## src/rtl/pipe_adder.sv

```systemverilog
// pipe_adder: pipelined add/subtract unit. Each of STAGES stages resolves one
// WIDTH/STAGES-bit chunk and hands its carry to the next stage through a register.
// Operands travel with the transaction (skew) and finished low chunks are carried
// along with it (de-skew), so the last stage holds the complete result.
module pipe_adder #(
   parameter int unsigned WIDTH  = 32,
   parameter int unsigned STAGES = 4
) (
   input  logic             clk,
   input  logic             rst_n,
   input  logic             in_valid,
   output logic             in_ready,
   input  logic [WIDTH-1:0] in_a,
   input  logic [WIDTH-1:0] in_b,
   input  logic             in_cin,
   input  logic             in_sub,
   output logic             out_valid,
   input  logic             out_ready,
   output logic [WIDTH-1:0] out_sum,
   output logic             out_cout,
   output logic             out_ovf,
   output logic             out_zero
);

   localparam int unsigned Chunk = WIDTH / STAGES;

   // Per-stage occupancy and handshake strobes
   logic [STAGES-1:0] valid_q, valid_d;
   logic [STAGES-1:0] load;
   logic [STAGES-1:0] adv;

   // Per-stage payload: A and effective B travel whole, sum fills in chunk by chunk
   logic [WIDTH-1:0]  a_q   [STAGES];
   logic [WIDTH-1:0]  a_d   [STAGES];
   logic [WIDTH-1:0]  b_q   [STAGES];
   logic [WIDTH-1:0]  b_d   [STAGES];
   logic [WIDTH-1:0]  sum_q [STAGES];
   logic [WIDTH-1:0]  sum_d [STAGES];
   logic [STAGES-1:0] carry_q, carry_d;

   // Subtraction folds into addition: a + ~b + ~cin
   logic [WIDTH-1:0]  b_eff;
   logic              cin_eff;

   // Handshake: resolve advance from the output backwards so bubbles collapse
   always_comb begin
      int prv;
      int nxt;
      adv      = '0;
      load     = '0;
      valid_d  = '0;
      in_ready = 1'b0;
      prv      = 0;
      nxt      = 0;
      for (int k = int'(STAGES) - 1; k >= 0; k--) begin
         prv = (k > 0) ? k - 1 : 0;
         nxt = (k < int'(STAGES) - 1) ? k + 1 : k;
         if (k == int'(STAGES) - 1) begin
            adv[k] = valid_q[k] & out_ready;
         end else begin
            adv[k] = valid_q[k] & load[nxt];
         end
         if (k > 0) begin
            load[k] = valid_q[prv] & (~valid_q[k] | adv[k]);
         end
      end
      in_ready = ~valid_q[0] | adv[0];
      load[0]  = in_valid & in_ready;
      for (int k = 0; k < int'(STAGES); k++) begin
         valid_d[k] = load[k] | (valid_q[k] & ~adv[k]);
      end
   end

   // Datapath: each stage adds its own chunk on top of what the previous stage holds
   always_comb begin
      logic [WIDTH-1:0] a_src;
      logic [WIDTH-1:0] b_src;
      logic [WIDTH-1:0] s_src;
      logic             c_src;
      logic [Chunk:0]   part;
      int               prv;
      b_eff   = in_sub ? ~in_b : in_b;
      cin_eff = in_cin ^ in_sub;
      a_d     = '{default: '0};
      b_d     = '{default: '0};
      sum_d   = '{default: '0};
      carry_d = '0;
      a_src   = '0;
      b_src   = '0;
      s_src   = '0;
      c_src   = 1'b0;
      part    = '0;
      prv     = 0;
      for (int k = 0; k < int'(STAGES); k++) begin
         prv = (k > 0) ? k - 1 : 0;
         if (k == 0) begin
            a_src = in_a;
            b_src = b_eff;
            s_src = '0;
            c_src = cin_eff;
         end else begin
            a_src = a_q[prv];
            b_src = b_q[prv];
            s_src = sum_q[prv];
            c_src = carry_q[prv];
         end
         part = {1'b0, a_src[k*Chunk +: Chunk]} + {1'b0, b_src[k*Chunk +: Chunk]}
              + {{Chunk{1'b0}}, c_src};
         a_d[k]                      = a_src;
         b_d[k]                      = b_src;
         sum_d[k]                    = s_src;
         sum_d[k][k*Chunk +: Chunk]  = part[Chunk-1:0];
         carry_d[k]                  = part[Chunk];
      end
   end

   // Stage registers: payload only moves on load, so a stalled output holds steady
   always_ff @(posedge clk or negedge rst_n) begin
      if (!rst_n) begin
         valid_q <= '0;
         carry_q <= '0;
         for (int k = 0; k < int'(STAGES); k++) begin
            a_q[k]   <= '0;
            b_q[k]   <= '0;
            sum_q[k] <= '0;
         end
      end else begin
         valid_q <= valid_d;
         for (int k = 0; k < int'(STAGES); k++) begin
            if (load[k]) begin
               a_q[k]     <= a_d[k];
               b_q[k]     <= b_d[k];
               sum_q[k]   <= sum_d[k];
               carry_q[k] <= carry_d[k];
            end
         end
      end
   end

   // Result flags derive from the last stage's registered contents
   always_comb begin
      out_valid = valid_q[STAGES-1];
      out_sum   = sum_q[STAGES-1];
      out_cout  = carry_q[STAGES-1];
      out_ovf   = (a_q[STAGES-1][WIDTH-1] == b_q[STAGES-1][WIDTH-1])
                & (sum_q[STAGES-1][WIDTH-1] != a_q[STAGES-1][WIDTH-1]);
      out_zero  = (sum_q[STAGES-1] == '0);
   end

endmodule
```

## config.mk

```make
export PLATFORM = asap7
export DESIGN_NAME = pipe_adder
export DESIGN_NICKNAME = d
export VERILOG_FILES = /design/src/rtl/pipe_adder.sv
export SDC_FILE = /design/constraint.sdc
export NUM_CORES = 1
export LEC_CHECK = 0
export ABC_AREA = 1
export BUFFER_PORTS_ARGS = -buffer_cell BUFx2_ASAP7_75t_R
export CAP_MARGIN = 25
export CORE_MARGIN = 0.5
export CORE_UTILIZATION = 50
export CORNER = WC
export CTS_CLUSTER_DIAMETER = 25
export CTS_CLUSTER_SIZE = 20
export DETAILED_ROUTE_END_ITERATION = 10
export PLACE_DENSITY = 0.72
export RECOVER_POWER = 100
export SYNTH_ARGS = -nofsm -noshare
export SYNTH_HDL_FRONTEND = slang
export SYNTH_SLANG_ARGS = --single-unit
```

## constraint.sdc

```tcl
# times in ps, capacitances in fF
create_clock -name clk -period 1550 [get_ports clk]
set_input_delay 465 -clock clk [delete_from_list [all_inputs] [get_ports clk]]
set_output_delay 465 -clock clk [all_outputs]
set_load 0.5 [all_outputs]
```

==> results of run 1 <==
[registers in the layout, indices dropped and copies added, names as in the netlist]
| register | count |
|---|---|
| a_d | 48 |
| b_d | 48 |
| sum_d | 48 |
| out_sum | 32 |
| carry_q | 4 |
| valid_q | 4 |
| a_q | 1 |
| b_q | 1 |
[Yosys cell counts (9+ instances only)]
cell and n:
NAND2x1_ASAP7_75t_R 57, BUFx2_ASAP7_75t_R 32, AND4x1_ASAP7_75t_R 9, XNOR2x2_ASAP7_75t_R 15, FAx1_ASAP7_75t_R 9, AO21x1_ASAP7_75t_R 180, OAI21x1_ASAP7_75t_R 62, OA21x2_ASAP7_75t_R 11
BUFx3_ASAP7_75t_R 9, AOI21x1_ASAP7_75t_R 20, XOR2x2_ASAP7_75t_R 47, NOR2x1_ASAP7_75t_R 141, DFFASRHQNx1_ASAP7_75t_R 186, AND3x1_ASAP7_75t_R 18, AND2x2_ASAP7_75t_R 12, INVx1_ASAP7_75t_R 126
[worst max-delay path, cell delays in order]
cell and delay [ps]:
BUFx2_ASAP7_75t_R 28, NOR2x1_ASAP7_75t_R 26, AND2x2_ASAP7_75t_R 63, NAND2x2_ASAP7_75t_R 23
OR2x2_ASAP7_75t_R 68, BUFx2_ASAP7_75t_R 47
[report_power, final]
group	switching [mW]	total [mW]	internal, mW
clock	0.0412	0.0914	0.0501
sequential	0.0269	0.174	0.147
combinational	0.0728	0.148	0.0742
[worst max path at each step]
stage	from	endpoint	slack, ps	cells past startpoint
finish	out_ready	in_ready	357	6
global route	out_ready	in_ready	343	6
CTS	out_ready	in_ready	381	6
detailed placement	out_ready	in_ready	382	6
global placement	out_ready	in_ready	385	6
floorplan	out_ready	in_ready	421	6
[metal layers]
layer	share of wire	wire (um)	track usage	vias to the layer above
M7	0	0	0	-
M6	0	0	0	0
M5	0.015	32	0.0156	0
M4	0.083	182	0.0232	53
M3	0.47	1040	0.160	472
M2	0.43	943	0.231	4797
M1	-	-	-	3418
[area by class of cell]
class	instances	area (sq um)
sequential	186	70.5
tie	186	8.14
inverter	127	5.57
fill	1480	117
clock inverter	9	1.30
multi-input combinational	609	62.1
tap	124	3.62
timing repair buffer	114	8.31
clock buffer	23	4.53
[through the flow]
step	setup WS [ps]	cells	area, sq um
2_1_floorplan	421	1152	150
3_3_place_gp	385	1346	159
3_5_place_dp	382	1346	159
4_1_cts	381	1378	165
5_1_grt	343	1378	164
6_report	357	1378	164
[cell families (layout without fill, tap and decap cells)]
| logic type | count (synthesis) | after routing | share of synthesized area |
|---|---|---|---|
| XOR/XNOR | 62 | 62 | 0.0698 |
| flip-flops | 186 | 186 | 0.495 |
| buffers and inverters | 171 | 273 | 0.0666 |
| AND/OR/NAND/NOR | 258 | 258 | 0.163 |
| other | 1 | 186 | 0.000307 |
| AO/OA/AOI/OAI | 278 | 278 | 0.191 |
| adder cells (fa/ha/maj) | 11 | 11 | 0.0147 |
==> results.txt, run 1 <==
----------------------------------------------------
[Status]
  Result of the run ... complete, but fails checks
  Violations in the final reports ... max-slew violations

[CTS]
  CTS max path bufs ... 2
  Clk sink count ... 186
  Post-CTS setup buffers ... 0
  Post_cts resized ... 0
  CTS Buf Count ... 17
  Worst-Skew Late Latency ... 127 ps
  CTS root buffer ... BUFx4_ASAP7_75t_R
  Clock tree from TritonCTS ... done
  Count of H-tree levels built during CTS ... 4
  Hold_buf cts ... 0
  Clock transition at path regs ... 26 ps

[Worst setup path]
  Worst reg-to-reg path cell count ... 10
  Minimum setup slack among reg-to-reg paths ... 665 ps
  Worst R2R Start ... valid_q[3]$_DFF_PN0_
  Worst path arrival time ... 728 ps
  Crit path required time ... 1085 ps
  Worst Setup Path Type ... in2out
  Reg-to-reg endpoint ... carry_q[1]$_DFFE_PN0P_
  CP Max Fanout ... 17
  CP endpoint kind ... output port
  Critical path startpoint category ... input port

[Layout]
  Area growth from synthesis to layout ... 15.2%
  Core occupancy in the finished layout ... 0.584
  Count of antenna diodes in the layout ... 0
  # nets final ... 1320
  Layout cell share with drive strength beyond 1 ... 0.194
  Highest-count cells in the layout ignoring fill and taps ... DFFASRHQNx1_ASAP7_75t_R (186), TIEHIx1_ASAP7_75t_R (186), AO21x1_ASAP7_75t_R (180), NOR2x1_ASAP7_75t_R (142), INVx1_ASAP7_75t_R (126)

[Job]
  Max-cap violation count ... 0

[Logic synthesis]
  Portion of the post-synthesis area used by sequential elements ... 0.495
  Number of distinct library cells after synthesis ... 30
  Synthesis Warnings ... 1
  Post-synth top area cell ... DFFASRHQNx1_ASAP7_75t_R
  Synth Instances ... 967
  Number of synthesized register bits ... 186
  Async set-or-reset flop fraction in the synthesized netlist ... 1.00
  Post-synth top flop ... DFFASRHQNx1_ASAP7_75t_R
  Area share of the largest cell type after synthesis ... 0.495
  Mapped Area ... 142 sq um
  Cells taking the most area after synthesis ... DFFASRHQNx1_ASAP7_75t_R (50%), AO21x1_ASAP7_75t_R (11%), NOR2x1_ASAP7_75t_R (8.7%)
  Synthesized area divided by synthesized cell count ... 0.147 sq um

[Floorplanning]
  DIE AREA ... 320 sq um
  # rows ... 62
  Ports placed on the boundary ... 107
  Height of the die ... 17.9 um
  Die Span X ... 17.9 um
  Starting density of the core ... 0.507
  Core area ... 281 sq um

[Min path]
  Cells on Worst Hold Path ... 1
  Hold path startpoint ... a_d[84]$_DFFE_PN0P_
  Min-Delay Path Class ... reg2reg
  Hold path endpoint ... a_d[52]$_DFFE_PN0P_

[Timing]
  Count of final max-slew check failures ... 351
  Worst slew margin relative to its limit ... -1.17
  Final setup violation count ... 0
  Worst clock skew ... 9.72 ps
  Setup total negative slack ... 0 ps
  Hold Slack ... 77.1 ps
  Final-report hold violation count ... 0
  Setup repair after global routing missed its margin ... false
  Period utilisation layout ... 0.769
  Transition time at the pin with the least slew margin ... 695 ps
  Fmax ... 839 MHz
  Min Tclk post-route ... 1193 ps

[Drt]
  Mean routed wirelength per cell ... 1.59 um
  1st-iter DRT viols ... 215
  Detailed-router iteration count before antenna repair ... 2
  DRT antenna net count ... 0
  Aggregate routed wire length ... 2190 um
  Post-detailed-route via-to-cell ratio ... 6.34
  Total number of vias ... 8740
  DRC violation count after routing ... 0

[GRT]
  Via count of the first global-routing pass ... 7832
  Total routing resource utilization after global routing ... 0.0866
  Remaining global-route overflow ... 0
  Pin count of the biggest net entering global routing ... 82
  Global-route wire length before repair ... 3670 um

[Power and ir drop]
  Power consumption ... 413 uW
  Worst vdd ir ... 913 uV
  Power per cell area ... 2520 nW/um^2
  Leak pwr ... 1390 nW

[Placement]
  I/O Buffers ... 106
  Global placement routability congestion ... 0.550
  HPWL Detailed ... 1650 um

----------------------------------------------------
(Power assumes the default switching activity.)
==> run 2: changes to the inputs <==
--- a/config.mk
+++ b/config.mk
@@ -5,7 +5,7 @@
 export SDC_FILE = /design/constraint.sdc
 export NUM_CORES = 1
 export LEC_CHECK = 0
-export ABC_AREA = 1
+export ABC_AREA = 0
 export BUFFER_PORTS_ARGS = -buffer_cell BUFx2_ASAP7_75t_R
 export CAP_MARGIN = 25
 export CORE_MARGIN = 0.5
@@ -14,7 +14,7 @@
 export CTS_CLUSTER_DIAMETER = 25
 export CTS_CLUSTER_SIZE = 20
 export DETAILED_ROUTE_END_ITERATION = 10
-export PLACE_DENSITY = 0.72
+export PLACE_DENSITY = 0.75
 export RECOVER_POWER = 100
 export SYNTH_ARGS = -nofsm -noshare
 export SYNTH_HDL_FRONTEND = slang
==> constraint.sdc (replaced) <==
# times in ps, capacitances in fF
create_clock -name clk -period 965 [get_ports clk]
set_input_delay 289.5 -clock clk [delete_from_list [all_inputs] [get_ports clk]]
set_output_delay 289.5 -clock clk [all_outputs]
set_load 0.5 [all_outputs]
==> results.txt, run 2 <==
----------------------------------------------------
[Timing]
  Min Tclk post-route ... 794 ps
  Fmax ... 1260 MHz
  Setup total negative slack ... 0 ps (unchanged)
  Final setup violation count ... 0 (unchanged)
  Final-report hold violation count ... 0 (unchanged)
  Transition time at the pin with the least slew margin ... 547 ps (-149 ps)
  Setup repair after global routing missed its margin ... false
  Worst clock skew ... 9.30 ps (-0.422 ps)
  Count of final max-slew check failures ... 263 (-25%)
  Hold Slack ... 82.6 ps (+5.54 ps)
  Period utilisation layout ... 0.823
  Worst slew margin relative to its limit ... -0.708 (+0.464)

[Layout]
  Area growth from synthesis to layout ... 15.5%
  Final design area excluding fillers ... 162 sq um (-1.1%)
  Core occupancy in the finished layout ... 0.591 (+0.00688)
  # fillers ... 1447 (-2.2%)
  Count of antenna diodes in the layout ... 0 (unchanged)
  Multi-input combinational cell area ... 63.1 sq um (+1.6%)
  Layout cell share with drive strength beyond 1 ... 0.345 (+0.151)
  Storage element area ... 70.5 sq um (unchanged)
  # nets final ... 1225 (-7.2%)
  Highest-count cells in the layout ignoring fill and taps ... DFFASRHQNx1_ASAP7_75t_R (186), TIEHIx1_ASAP7_75t_R (186), BUFx2_ASAP7_75t_R (119), OA21x2_ASAP7_75t_R (83), NAND2x1_ASAP7_75t_R (78)

[CTS]
  Hold_buf cts ... 0 (unchanged)
  CTS Buf Count ... 17 (unchanged)
  CTS max path bufs ... 2 (unchanged)
  Post-CTS setup buffers ... 0 (unchanged)
  Clk sink count ... 186 (unchanged)
  Clock tree from TritonCTS ... done
  Worst-Skew Late Latency ... 126 ps (about the same)
  CTS root buffer ... BUFx4_ASAP7_75t_R
  Clock transition at path regs ... 25 ps (about the same)
  Count of H-tree levels built during CTS ... 4 (unchanged)
  Post_cts resized ... 0 (unchanged)

[Drt]
  Total number of vias ... 8356 (-4.4%)
  Mean routed wirelength per cell ... 1.70 um (+6.9%)
  Post-detailed-route via-to-cell ratio ... 6.52 (+2.8%)
  DRC violation count after routing ... 0 (unchanged)
  Detailed-router iteration count before antenna repair ... 3 (+1)
  Aggregate routed wire length ... 2180 um (-0.59%)
  1st-iter DRT viols ... 209 (-2.8%)
  DRT antenna net count ... 0 (unchanged)

[Floorplanning]
  Height of the die ... 17.8 um (-0.61%)
  DIE AREA ... 316 sq um (-1.2%)
  Starting density of the core ... 0.512 (+0.00500)
  # rows ... 61 (-1.6%)
  Core area ... 275 sq um (-2.2%)
  Ports placed on the boundary ... 107 (unchanged)
  Die Span X ... 17.8 um (-0.61%)

[Worst setup path]
  Largest stage delay, worst path ... 70 ps (+2 ps)
  CP dominant cell by count ... BUFx2_ASAP7_75t_R
  Crit path required time ... 676 ps (-409 ps)
  Worst path arrival time ... 505 ps (-223 ps)
  Gate family responsible for the most delay along the worst path ... simple AND/OR/NAND/NOR gates
  CP endpoint kind ... output port
  CP Max Fanout ... 13 (-4)
  CP bufs+invs ... 2 (unchanged)
  Worst Setup Path Type ... in2out
  Worst reg-to-reg path cell count ... 6 (-4)
  Minimum setup slack among reg-to-reg paths ... 278 ps (-387 ps)
  Worst R2R Start ... valid_q[1]$_DFF_PN0_
  Critical path startpoint category ... input port
  Reg-to-reg endpoint ... sum_d[70]$_DFFE_PN0P_
  Sequence of cells on the critical path ... BUFx2 -> OR4x1 -> OR2x2 -> BUFx2
  Worst-path cell with the longest stage delay ... OR4x1_ASAP7_75t_R

[Min path]
  Hold path endpoint ... a_d[60]$_DFFE_PN0P_
  Min-Delay Path Class ... reg2reg
  Cells on Worst Hold Path ... 1 (unchanged)
  Hold path startpoint ... a_d[60]$_DFFE_PN0P_

[Power and ir drop]
  Worst vdd ir ... 2100 uV (+130%)
  Comb pwr share ... 0.351 (-0.007)
  Part of the power in the clock network ... 0.207 (-0.014)
  Design internal power ... 468 uW (+73%)
  Leak pwr ... 1380 nW (-0.68%)
  Sequential share of power ... 0.442 (+0.021)
  Net switching power ... 216 uW (+53%)
  Power per cell area ... 4220 nW/um^2 (+68%)
  Share of total power consumed by net switching ... 0.315 (-0.0264)

[Logic synthesis]
  Number of distinct library cells after synthesis ... 38 (+27%)
  Post-synth top flop ... DFFASRHQNx1_ASAP7_75t_R
  Leading cell type by number of instances after synthesis ... DFFASRHQNx1_ASAP7_75t_R
  Post-synth top area cell ... DFFASRHQNx1_ASAP7_75t_R
  Cell types with the highest counts after synthesis ... DFFASRHQNx1_ASAP7_75t_R (186), OA21x2_ASAP7_75t_R (83), NAND2x1_ASAP7_75t_R (77), AOI21x1_ASAP7_75t_R (75), INVx1_ASAP7_75t_R (68)
  Portion of the post-synthesis area used by sequential elements ... 0.502 (+0.00642)
  Mapped Area ... 141 sq um (-1.3%)
  Number of synthesized register bits ... 186 (unchanged)
  Synthesized area divided by synthesized cell count ... 0.161 sq um (+9.5%)
  Area share of the largest cell type after synthesis ... 0.502 (+0.00642)
  Async set-or-reset flop fraction in the synthesized netlist ... 1.00 (unchanged)
  Synth Instances ... 872 (-9.8%)
  Cells taking the most area after synthesis ... DFFASRHQNx1_ASAP7_75t_R (50%), AOI21x1_ASAP7_75t_R (6.2%), OA21x2_ASAP7_75t_R (6.0%)
  Synthesis Warnings ... 1 (unchanged)

[GRT]
  Via count of the first global-routing pass ... 7626 (-2.6%)
  Remaining global-route overflow ... 0 (unchanged)
  Global-route wire length before repair ... 3610 um (-1.9%)
  Total routing resource utilization after global routing ... 0.0855 (-0.00118)
  Pin count of the biggest net entering global routing ... 81 (-1.2%)

[Job]
  Max-cap violation count ... 0 (unchanged)

[Placement]
  Area post-placement ... 157 sq um (-0.87%)
  Global placement routability congestion ... 0.539 (-2.0%)
  I/O Buffers ... 106 (unchanged)
  HPWL Detailed ... 1650 um (about the same)

[Status]
  Result of the run ... complete, but fails checks
  Violations in the final reports ... max-slew violations

----------------------------------------------------
run 2: cell count changes in the layout (fill, tap and decap cells not counted), sizes merged, moves of 55 or more:
cell	change
AOI21	+55
NOR2	-112
OAI21	-58
INV	-57
OA21	+72
AO21	-133
run 2: cells by family after synthesis:
kind of cell | share of synthesized area
AOI/OAI and AO/OA | 0.180
xor gates and xnor gates | 0.0891
adders and majority gates | 0.0401
buffers and inverters | 0.0477
DFF | 0.502
other | 0.000311
and+or+nand+nor | 0.141
run 2: routing by layer:
| layer | vias up | global-route usage | part of all wire | wire length, um |
|---|---|---|---|---|
| M7 | - | 0 | 0 | 0 |
| M6 | 0 | 0 | 0 | 0 |
| M5 | 0 | 0.0217 | 0.023 | 50 |
| M4 | 68 | 0.0198 | 0.081 | 177 |
| M3 | 418 | 0.160 | 0.49 | 1060 |
| M2 | 4645 | 0.224 | 0.41 | 891 |
| M1 | 3225 | - | - | - |
run 2: worst max-delay path by stage:
stage	cells after the start	slack, ps	start	to
finish	4	171	out_ready	in_ready
global route	4	165	out_ready	in_ready
CTS	4	187	out_ready	in_ready
detailed placement	8	146	in_sub	sum_d[71]$_DFFE_PN0P_
global placement	8	152	in_sub	sum_d[71]$_DFFE_PN0P_
floorplan	11	85	in_sub	carry_q[0]$_DFFE_PN0P_
run 2: area by class of cell:
class                           instances  area share
Sequential cell                       186       0.434
Tap cell                              122      0.0219
Timing Repair Buffer                  118      0.0530
Multi-Input combinational cell        569       0.389
Tie cell                              186      0.0501
Clock buffer                           22      0.0260
Inverter                               68      0.0184
Clock inverter                         10     0.00728
run 2: stage by stage:
| stage | instances | worst slack, ps | total power, mW |
|---|---|---|---|
| CTS | 1281 | 187 | 0.689 |
| global route | 1281 | 165 | 0.709 |
| detailed placement | 1249 | 146 | 0.548 |
| floorplan | 1057 | 84.9 | 0.503 |
| global placement | 1249 | 152 | 0.544 |
| finish | 1281 | 171 | 0.685 |
run 2: worst reg2reg max path, stage delays in order (launching register included):
cell and delay [ps]:
DFFASRHQNx1_ASAP7_75t_R 116, OR4x1_ASAP7_75t_R 77, OR2x2_ASAP7_75t_R 68, NAND2x1_ASAP7_75t_R 194, BUFx2_ASAP7_75t_R 130, AOI211x1_ASAP7_75t_R 36
AOI211x1_ASAP7_75t_R 25
run 2: power by group through the flow:
| stage | clock (mW) | sequential [mW] | combinational (mW) |
|---|---|---|---|
| after CTS | 0.143 | 0.303 | 0.242 |
| final | 0.142 | 0.303 | 0.241 |
| after floorplan | 0 | 0.298 | 0.205 |
| after detailed placement | 0 | 0.307 | 0.242 |
| after global routing | 0.149 | 0.307 | 0.254 |
| after global placement | 0 | 0.305 | 0.239 |
==> run 3: changes to the inputs <==
==> constraint.sdc (replaced) <==
# times in ps, capacitances in fF
create_clock -name clk -period 680 [get_ports clk]
set_input_delay 204 -clock clk [delete_from_list [all_inputs] [get_ports clk]]
set_output_delay 204 -clock clk [all_outputs]
set_load 0.5 [all_outputs]
==> results.txt, run 3 (same netlist as run 2, synthesis figures left out) <==
----------------------------------------------------
[Status]
  Result of the run ... complete, but fails checks
  Violations in the final reports ... max-slew violations

[Layout]
  Multi-input combinational cell area ... 63.2 sq um (+0.14%)
  Highest-count cells in the layout ignoring fill and taps ... DFFASRHQNx1_ASAP7_75t_R (186), TIEHIx1_ASAP7_75t_R (186), BUFx2_ASAP7_75t_R (125), OA21x2_ASAP7_75t_R (83), NAND2x1_ASAP7_75t_R (78)
  Area growth from synthesis to layout ... 15.5% (about the same)
  Storage element area ... 70.5 sq um (unchanged)
  Final Instance Count excl. Fillers ... 1284 (+0.23%)
  Count of antenna diodes in the layout ... 0 (unchanged)
  # nets final ... 1229 (+0.33%)
  # fillers ... 1372 (-5.2%)
  Layout cell share with drive strength beyond 1 ... 0.347 (+0.00169)

[Worst setup path]
  Worst-path cell with the longest stage delay ... DFFASRHQNx1_ASAP7_75t_R
  Crit path required time ... 476 ps (-200 ps)
  Capture point of the critical path ... in_ready
  Largest stage delay, worst path ... 116 ps (+46 ps)
  Worst R2R Start ... b_d[72]$_DFFE_PN0P_
  Worst path arrival time ... 416 ps (-89 ps)
  Worst reg-to-reg path cell count ... 12 (+6)
  Worst Setup Path Type ... reg2out
  CP Max Fanout ... 13 (unchanged)
  Reg-to-reg endpoint ... sum_d[47]$_DFFE_PN0P_
  CP endpoint kind ... output port
  Minimum setup slack among reg-to-reg paths ... 100 ps (-178 ps)
  Critical path startpoint category ... flip-flop
  Sequence of cells on the critical path ... OR4x1 -> OR2x6 -> BUFx2
  Source of the critical timing path ... valid_q[1]$_DFF_PN0_

[Drt]
  1st-iter DRT viols ... 172 (-18%)
  Aggregate routed wire length ... 2170 um (-0.55%)
  Total number of vias ... 8396 (+0.48%)
  Detailed-router iteration count before antenna repair ... 4 (+1)
  DRT antenna net count ... 0 (unchanged)
  Post-detailed-route via-to-cell ratio ... 6.54 (+0.24%)
  Mean routed wirelength per cell ... 1.69 um (-0.78%)
  DRC violation count after routing ... 0 (unchanged)

[CTS]
  Clock transition at path regs ... 24 ps (about the same)
  CTS Buf Count ... 17 (unchanged)
  Count of H-tree levels built during CTS ... 4 (unchanged)
  Clk sink count ... 186 (unchanged)
  Hold_buf cts ... 0 (unchanged)
  Post_cts resized ... 0 (unchanged)
  CTS root buffer ... BUFx4_ASAP7_75t_R
  CTS max path bufs ... 2 (unchanged)
  Clock tree from TritonCTS ... done
  Worst-Skew Late Latency ... 126 ps (about the same)
  Post-CTS setup buffers ... 0 (unchanged)

[Min path]
  Min-Delay Path Class ... reg2reg

[Power and ir drop]
  Worst vdd ir ... 2690 uV (+28%)
  Power consumption ... 967 uW (+41%)
  Leak pwr ... 1380 nW (+0.15%)
  Power per cell area ... 5960 nW/um^2 (+41%)

[Placement]
  I/O Buffers ... 106 (unchanged)
  HPWL Detailed ... 1640 um (-0.27%)
  Placed insts ... 1253 (+0.32%)
  Global placement routability congestion ... 0.537 (-0.44%)

[GRT]
  Pin count of the biggest net entering global routing ... 91 (+12%)
  Total routing resource utilization after global routing ... 0.0866 (+0.00117)
  Global-route wire length before repair ... 3660 um (+1.5%)
  Via count of the first global-routing pass ... 7768 (+1.9%)
  Remaining global-route overflow ... 0 (unchanged)

[Floorplanning]
  Core area ... 275 sq um (unchanged)
  # rows ... 61 (unchanged)
  DIE AREA ... 316 sq um (unchanged)
  Ports placed on the boundary ... 107 (unchanged)
  Die Span X ... 17.8 um (unchanged)
  Starting density of the core ... 0.512 (unchanged)
  Height of the die ... 17.8 um (unchanged)

[Timing]
  Final-report hold violation count ... 0 (unchanged)
  Fmax ... 1610 MHz
  Min Tclk post-route ... 620 ps
  Hold Slack ... 82.7 ps (+0.0920 ps)
  Count of final max-slew check failures ... 222 (-16%)
  Worst slew margin relative to its limit ... -1.04 (-0.329)
  Period utilisation layout ... 0.912
  Setup repair after global routing missed its margin ... false
  Transition time at the pin with the least slew margin ... 652 ps (+105 ps)
  Worst clock skew ... 9.05 ps (-0.246 ps)
  Final setup violation count ... 0 (unchanged)

[Job]
  Max-cap violation count ... 0 (unchanged)

----------------------------------------------------
==> run 3: cell count changes in the layout (fill, tap and decap cells not counted), sizes merged <==
cell,delta
BUF,+8
INV,-4
CKINVDC,-1
==> run 3: worst min path at each step <==
stage                                      from                     to  depth (start not counted)
after floorplan           sum_d[65]$_DFFE_PN0P_  sum_d[65]$_DFFE_PN0P_                          1
after global placement    sum_d[65]$_DFFE_PN0P_  sum_d[65]$_DFFE_PN0P_                          1
after detailed placement  sum_d[40]$_DFFE_PN0P_  sum_d[40]$_DFFE_PN0P_                          1
after CTS                 sum_d[40]$_DFFE_PN0P_  sum_d[40]$_DFFE_PN0P_                          1
after global routing      sum_d[40]$_DFFE_PN0P_  sum_d[40]$_DFFE_PN0P_                          1
final                     sum_d[40]$_DFFE_PN0P_  sum_d[40]$_DFFE_PN0P_                          1
==> run 3: routing by layer <==
metal	GRT usage	up-vias	routed length, um
M6	0	0	0
M2	0.226	4695	922
M7	0	-	0
M3	0.164	404	1040
M4	0.0197	65	154
M1	-	3232	-
M5	0.0212	0	48
==> run 3: critical path: cells and delay by family (launching register included) <==
kind,cells,cell delay [ps]
buffers and inverters,1,36
AND/OR/NAND/NOR,2,136
flip-flops,1,116
==> run 3: per-stage QoR <==
step / setup TNS (ps) / utilization / worst slack (ps) / area (sq um)
floorplan: -41.1 / - / -29.0 / 149
global placement: 0 / 0.575 / 20.9 / 158
detailed placement: 0 / 0.575 / 18.8 / 158
CTS: 0 / 0.593 / 55.0 / 163
global route: 0 / 0.591 / 43.1 / 162
finish: 0 / 0.591 / 60.1 / 162
==> run 3: where the power goes <==
group,total [mW],switching (mW),internal (mW),leakage [nW]
sequential,0.429,0.0680,0.360,492
combinational,0.342,0.143,0.198,789
clock,0.196,0.0852,0.111,99.1
==> run 3: final cells by class <==
cell class / instances / share of cell area
clock buffer: 26 / 0.0287
clock inverter: 5 / 0.00242
inverter: 68 / 0.0184
multi-input combinational: 569 / 0.389
sequential: 186 / 0.434
tap: 122 / 0.0219
tie: 186 / 0.0501
timing repair buffer: 122 / 0.0548
